===== src/rtl/bcd_preset_countdown.sv =====
// Preset-loadable multi-digit BCD countdown timer.
// A preset picked from PRESET_TABLE by sel is loaded on a load pulse. Counting runs on
// the tick strobe under start/stop control, with optional auto-reload on expiry.
// Valid/ready note: every control input is a single-cycle strobe with no back-pressure;
// the block acts on a strobe at the edge where it is seen, and all outputs are registered.
module bcd_preset_countdown #(
    parameter int NUM_DIGITS = 2,
    parameter int N_PRESETS  = 8,
    parameter int SEL_W      = 3,
    parameter logic [N_PRESETS*NUM_DIGITS*4-1:0] PRESET_TABLE = 64'h5945302015100500
) (
    input  logic                    clk,
    input  logic                    rst_n,
    input  logic [SEL_W-1:0]        sel,
    input  logic                    load,
    input  logic                    start,
    input  logic                    stop,
    input  logic                    tick,
    input  logic                    auto_reload,
    output logic [NUM_DIGITS*4-1:0] count,
    output logic                    running,
    output logic                    expired,
    output logic                    done
);

    localparam int W = NUM_DIGITS * 4;

    typedef enum logic [1:0] {
        IDLE    = 2'd0,
        RUN     = 2'd1,
        PAUSE   = 2'd2,
        EXPIRED = 2'd3
    } state_t;

    state_t         state, state_n;
    logic [W-1:0]   reload_val, reload_n;
    logic [W-1:0]   count_n;
    logic           done_n;
    logic           preset_hit;
    logic [W-1:0]   preset_val;
    logic [W-1:0]   count_one;

    assign count_one = {{(W-1){1'b0}}, 1'b1};

    // Clamp every non-BCD digit (A..F) to 9 so the counter only ever holds valid BCD.
    function automatic logic [W-1:0] saturate(input logic [W-1:0] v);
        logic [W-1:0] r;
        r = '0;
        for (int i = 0; i < NUM_DIGITS; i++) begin
            r[4*i +: 4] = (v[4*i +: 4] > 4'd9) ? 4'd9 : v[4*i +: 4];
        end
        return r;
    endfunction

    // Subtract one in BCD: a zero digit becomes 9 and passes the borrow upward.
    function automatic logic [W-1:0] bcd_dec(input logic [W-1:0] v);
        logic [W-1:0] r;
        logic         borrow;
        r      = v;
        borrow = 1'b1;
        for (int i = 0; i < NUM_DIGITS; i++) begin
            if (borrow) begin
                if (v[4*i +: 4] == 4'd0) begin
                    r[4*i +: 4] = 4'd9;
                end else begin
                    r[4*i +: 4] = v[4*i +: 4] - 4'd1;
                    borrow      = 1'b0;
                end
            end
        end
        return r;
    endfunction

    // Look up the selected preset; an index beyond the table yields no hit.
    always_comb begin
        preset_hit = 1'b0;
        preset_val = '0;
        for (int i = 0; i < N_PRESETS; i++) begin
            if (int'(sel) == i) begin
                preset_hit = 1'b1;
                preset_val = saturate(PRESET_TABLE[i*W +: W]);
            end
        end
    end

    // Next state and datapath: load > stop > start > tick.
    always_comb begin
        state_n  = state;
        count_n  = count;
        reload_n = reload_val;
        done_n   = 1'b0;
        if (load && preset_hit) begin
            state_n  = IDLE;
            count_n  = preset_val;
            reload_n = preset_val;
        end else if (stop) begin
            // A tick in this cycle is dropped, and a coincident start is ignored.
            if (state == RUN) begin
                state_n = PAUSE;
            end
        end else if (start && (state == IDLE || state == PAUSE)) begin
            if (count != '0) begin
                state_n = RUN;
            end
        end else if (tick && state == RUN) begin
            if (count == count_one) begin
                done_n = 1'b1;
                if (auto_reload) begin
                    count_n = reload_val;
                end else begin
                    count_n = '0;
                    state_n = EXPIRED;
                end
            end else if (count != '0) begin
                count_n = bcd_dec(count);
            end
        end
    end

    // State, counter and flag registers; flags are decoded from the next state.
    always_ff @(posedge clk or negedge rst_n) begin
        if (!rst_n) begin
            state      <= IDLE;
            count      <= '0;
            reload_val <= '0;
            running    <= 1'b0;
            expired    <= 1'b0;
            done       <= 1'b0;
        end else begin
            state      <= state_n;
            count      <= count_n;
            reload_val <= reload_n;
            running    <= (state_n == RUN);
            expired    <= (state_n == EXPIRED);
            done       <= done_n;
        end
    end

endmodule


===== config.mk =====
export PLATFORM = ihp-sg13g2
export DESIGN_NAME = bcd_preset_countdown
export DESIGN_NICKNAME = d
export VERILOG_FILES = /design/src/rtl/bcd_preset_countdown.sv
export SDC_FILE = /design/constraint.sdc
export NUM_CORES = 1
export LEC_CHECK = 0
export BUFFER_PORTS_ARGS = -buffer_cell sg13g2_buf_1
export CAP_MARGIN = 30
export CORE_MARGIN = 18
export CORE_UTILIZATION = 45
export DETAILED_ROUTE_END_ITERATION = 8
export PLACE_DENSITY_LB_ADDON = 0.3
export SLEW_MARGIN = 20
export SYNTH_ARGS = -nofsm -noshare
export SYNTH_HDL_FRONTEND = slang
export SYNTH_SLANG_ARGS = --single-unit

===== constraint.sdc =====
create_clock -name clk -period 1.1 [get_ports clk]
set_clock_uncertainty 0.15 [all_clocks]
set_input_delay 0.22 -clock clk [delete_from_list [all_inputs] [get_ports clk]]
set_output_delay 0.22 -clock clk [all_outputs]
set_load 0.05 [all_outputs]

**Word level (Yosys, flattened, before mapping)**

Cells that the tools add are included.

- Register bits after elaboration: 21
- Bits of input ports: 10
- Output and inout bits: 11
- Logic and storage cells: 82

- Add/subtract/negate cells: 2
- Equality and inequality tests: 14
- Multiplexer cells: 45
- Reduce and logical (&&, ||, !) cells: 14

Operators with widths:

| kind | count |
|---|---|
| $mux 8 | 13 |
| $mux 1 | 20 |
| $mux 2 | 8 |
| $eq 3x3->1 const B | 4 |
| $mux 4 | 3 |
| $eq 8x1->1 const B | 1 |
| $logic_not 4->1 | 2 |
| $reduce_bool 8->1 | 1 |
| $sub 4x1->4 const B | 2 |
| $eq 3x2->1 const B | 2 |
| $reduce_bool 3->1 | 2 |
| $reduce_and 5->1 | 1 |
| $eq 2x1->1 const B | 2 |
| $eq 2x2->1 const B | 2 |
| $reduce_and 4->1 | 1 |
| $eq 3x1->1 const B | 1 |
| $logic_and 1x1->1 | 3 |
| $logic_not 3->1 | 1 |
| $mux 3 | 1 |
| $logic_not 2->1 | 1 |
| $ne 2x1->1 const B | 1 |
| $ne 2x2->1 const B | 1 |
| $reduce_bool 2->1 | 1 |
| $logic_or 1x1->1 | 1 |

**Longest topological paths before layout**

- Depth after elaboration: 18
- Mapped depth: 7
- Depth with buffers taken out: 6

**Worst setup path after synthesis**

No wires, ideal clock.

- Path kind: reg2reg
- Start point: register count[5]
- End point: register count[0]
- Library setup time: 0.138 ns
- Arrival: 1.041 ns
- Data required time: 0.812 ns
- Path slack: -0.229 ns
- Cell stages (with the launch flop): 6
- Path buffers: 0
- Period minus slack after synthesis: 1.329 ns
- Cell sequence: dfrbpq_1 > nor4_2 > and3_2 > and2_2 > a21oi_2 > a221oi_1

- Longest elaborated chain between the ends: 6
- Elaborated cells between the ends (all ways): 9
- Classes of those cells: eq/ne: 1; mux: 5; reduce/logical: 3

Ends and longest elaborated chain:

| what | line | RTL |
|---|---|---|
| from (decl) | 20 | `output logic [NUM_DIGITS*4-1:0] count,` |
| from (signal assigned) | 131 | `count <= count_n;` |
| $eq 8x1->1 | 106 | `if (count == count_one) begin` |
| $mux 8 | 106 |  |
| $mux 8 | 105 | `end else if (tick && state == RUN) begin` |
| $mux 8 | 101 | `end else if (start && (state == IDLE \|\| state == PAUSE)) begin` |
| $mux 8 | 96 | `end else if (stop) begin` |
| $mux 8 | 92 | `if (load && preset_hit) begin` |

Several ways; a longest one is shown, not always the timed one. The select of a mux whose other input is x is not followed.
A chain may end at the register's enable or synchronous reset.

**Worst setup path after layout**

- Start point: register count[5]
- End point: register count[2]

The elaborated chain is that of the path after synthesis.

==> impl_results.md <==
- Die height: 99.9 µm
- Worst-path maximum fanout: 4
- Seq cells post-synth: 19
- Place WS: -0.145 ns
- R2R Path End: count[2]
- Post-Place Cell Area: 2210 µm²
- Final worst-path cycle share: 115%
- Die X: 99.9 µm
- Pin count of the biggest net entering global routing: 9
- Logic pwr share: 25.8%
- Syn Std Cell Area: 1840 µm²
- Worst Setup Slack, final: -0.170 ns
- Num CTS Buffers: 5
- Failing checks: negative setup slack
- Crit. End Element: flop
- Routed WL: 3760 µm
- Max-fanout violation count: 0
- Final ANT Viol Nets: 0
- Peak VDD IR: 0.00327 V
- P_int: 0.00131 W
- Final-report max-slew violation count: 0
- GR Overflow Total: 0
- R2R depth: 5
- Syn. warnings: 1
- Top_reg_cell synth: dfrbpq_1
- # IOs: 21
- H-tree depth: 2
- Fin. Hold Viols: 0
- RSZ-0062 raised after global routing: yes
- Layout Nets: 178
- First-pass GRT wire length: 6010 µm
- Count of cell types in the netlist: 31
- Vias: 984
- Worst Hold Endpoint: reload_val[5]
- DR pass1 iterations: 4
- Initial antenna violation count: 0
- Maxcap violations: 0
- Top layer in use: Metal4
- Reg-to-reg critical path startpoint: count[5]
- Row cnt: 16
- Finished Layout Cells: 168
- Min Hold Slack: 0.0775 ns
- DRT Metal2 WL: 2090 µm
- Reg power frac: 59.9%
- Leakage: 102 nW
- Drt drc: 0
- Wire length on Metal3: 1510 µm
- Hold Startpoint: sel[1]
- Share of cells above drive strength 1: 27.4%
- DR vias/cell: 5.86
- Placed cells: 156
- Clock network fraction of total power: 14.3%
- Max clock buf depth: 2
- Routability cong.: 0.455
- Register area share after synthesis: 50.6%
- Clock root buffer: buf_2
- Switching pwr: 0.000429 W
- Period minus WS final: 1.27 ns
- Clock Latency Late Sink: 0.20 ns
- Layout area overhead: 32.1%
- Finished layout cell area: 2430 µm²
- Antenna Cells: 0
- Vias in the first global route: 979
- Power per cell area: 717 nW/µm²
- Die area: 9990 µm²
- Least-Margin Pin Slew: 0.218 ns
- Clock slew at reported path FFs: 0.07 ns
- Headroom to the max-slew limit: 91.3%
- Starting Density: 48.0%
- CP arrival: 1.18 ns
- Tot GR Track Use: 5.85%
- Tapcells: 0
- Outcome: finished, violations left
- Fmax: 787 MHz
- IO Port Bufs: 20
- Wire length on Metal4: 166 µm
- Util after Layout: 63.4%
- Crit path required time: 1.01 ns
- WL/cell: 22.4 µm
- Post-Syn Instances: 110
- Syn_nets: 120
- Worst Hold Class: in2reg
- Startpoint types: flop
- # setup viols final: 9
- CTS Sinks: 19
- Sw Ratio: 24.6%
- R2r setup slk: -0.17 ns
- Hold path depth: 2
- Avg Cell Area, Syn: 16.7 µm²
- CP Class: reg2reg
- DR iter-0 viols: 91
- CTS tree: built
- HPWL after detailed placement: 2930 µm
- Hold buffer count at CTS: 0
- Core box area: 3830 µm²
[state kept, by name, summed over array words and instances, names as in the netlist]
register and cells:
done 1, reload_val 6, expired 1, running 1, state 2, count 8
[power groups by stage]
stage,Sequential [W],Combinational [W],Clock [W]
5_1_grt,0.00105,0.000491,0.000295
3_3_place_gp,0.00106,0.000371,0
3_5_place_dp,0.00106,0.000382,0
4_1_cts,0.00104,0.000396,0.000261
2_1_floorplan,0.00115,0.000158,0
6_report,0.00104,0.000449,0.000249
[worst max path at each step]
stage | from | to | slack [ns] | cells past startpoint
final | count[5] | count[2] | -0.17 | 5
after global routing | count[7] | count[2] | -0.27 | 5
after CTS | count[4] | count[2] | -0.16 | 5
after detailed placement | count[5] | count[2] | -0.15 | 5
after global placement | count[1] | count[2] | -0.10 | 5
after floorplan | count[5] | count[2] | -0.15 | 5
[cells in the mapped netlist, types with 2 or more instances]
| cell type | instances | share of area (%) |
|---|---|---|
| and2_1 | 5 | 2.5 |
| mux2_1 | 3 | 3.0 |
| a221oi_1 | 4 | 3.2 |
| nor2b_1 | 4 | 2.0 |
| nand2_1 | 8 | 3.2 |
| nor3_1 | 4 | 2.0 |
| nand4_1 | 2 | 1.2 |
| o21ai_1 | 11 | 5.4 |
| dfrbpq_1 | 19 | 51 |
| buf_4 | 2 | 1.6 |
| or2_1 | 3 | 1.5 |
| nand3_1 | 4 | 2.0 |
| nor4_2 | 2 | 2.4 |
| inv_1 | 8 | 2.4 |
| a21oi_1 | 9 | 4.4 |
| nor2_1 | 7 | 2.8 |
[layout by cell type, fill, tap and decap left out, drive strengths merged]
cell    synthesis  layout
dfrbpq         19      19
nor4            3       3
o21ai          11      11
a21oi          10      10
nor2            7       7
inv             8       9
nand4           2       2
xnor2           1       1
nand2b          1       1
nor2b           4       4
mux2            3       3
nor3            4       4
a22oi           1       1
a21o            1       1
and2            6       6
and4            1       1
or2             3       3
nand2           8       8
buf             3      60
a221oi          4       4
xor2            1       1
and3            2       2
or4             1       1
or3             2       2
nand3           4       4
[metal layers]
metal   vias up  global-route usage, %
Metal1      519                      -
Metal2      437                   15.8
Metal3       28                   8.32
Metal4        0                  0.201
Metal5        -                      0
[kinds of logic (layout without fill, tap and decap cells)]
logic type / after synthesis / count (layout) / synth area share (%)
compound gates: 27 / 27 / 15.1
xor+xnor: 2 / 2 / 1.58
buf+inv: 11 / 69 / 4.34
flops: 19 / 19 / 50.6
mux: 3 / 3 / 2.96
simple gates: 48 / 48 / 25.4
[per-stage QoR]
stage | total power [W] | TNS [ns]
4_1_cts | 0.00170 | -0.860
2_1_floorplan | 0.00131 | -0.994
3_3_place_gp | 0.00143 | -0.400
5_1_grt | 0.00183 | -2.18
3_5_place_dp | 0.00144 | -0.738
6_report | 0.00174 | -1.22
[layout make-up]
cell class / instances / area, µm²
Fill cell: 202 / 1400
Sequential cell: 19 / 945
Multi-Input combinational cell: 80 / 878
Timing Repair Buffer: 54 / 503
Clock buffer: 6 / 52.6
Inverter: 8 / 45.4
Clock inverter: 1 / 5.44
[what timing repair did]
action                                  4_1_cts  5_1_grt
resized for setup                             6       22
endpoints found under the hold margin         0        0
cloned                                        0        0
pin swaps                                     3        7
endpoints found under the setup margin       15       19
setup buffers                                 1        5
[worst max-delay path, stage by stage (launching register included)]
cell	delay (ns)
dfrbpq_2	0.19
nor4_2	0.22
and3_2	0.21
and2_2	0.15
a221oi_1	0.10
o21ai_1	0.11
No activity file was read; power rests on OpenSTA's default activity.
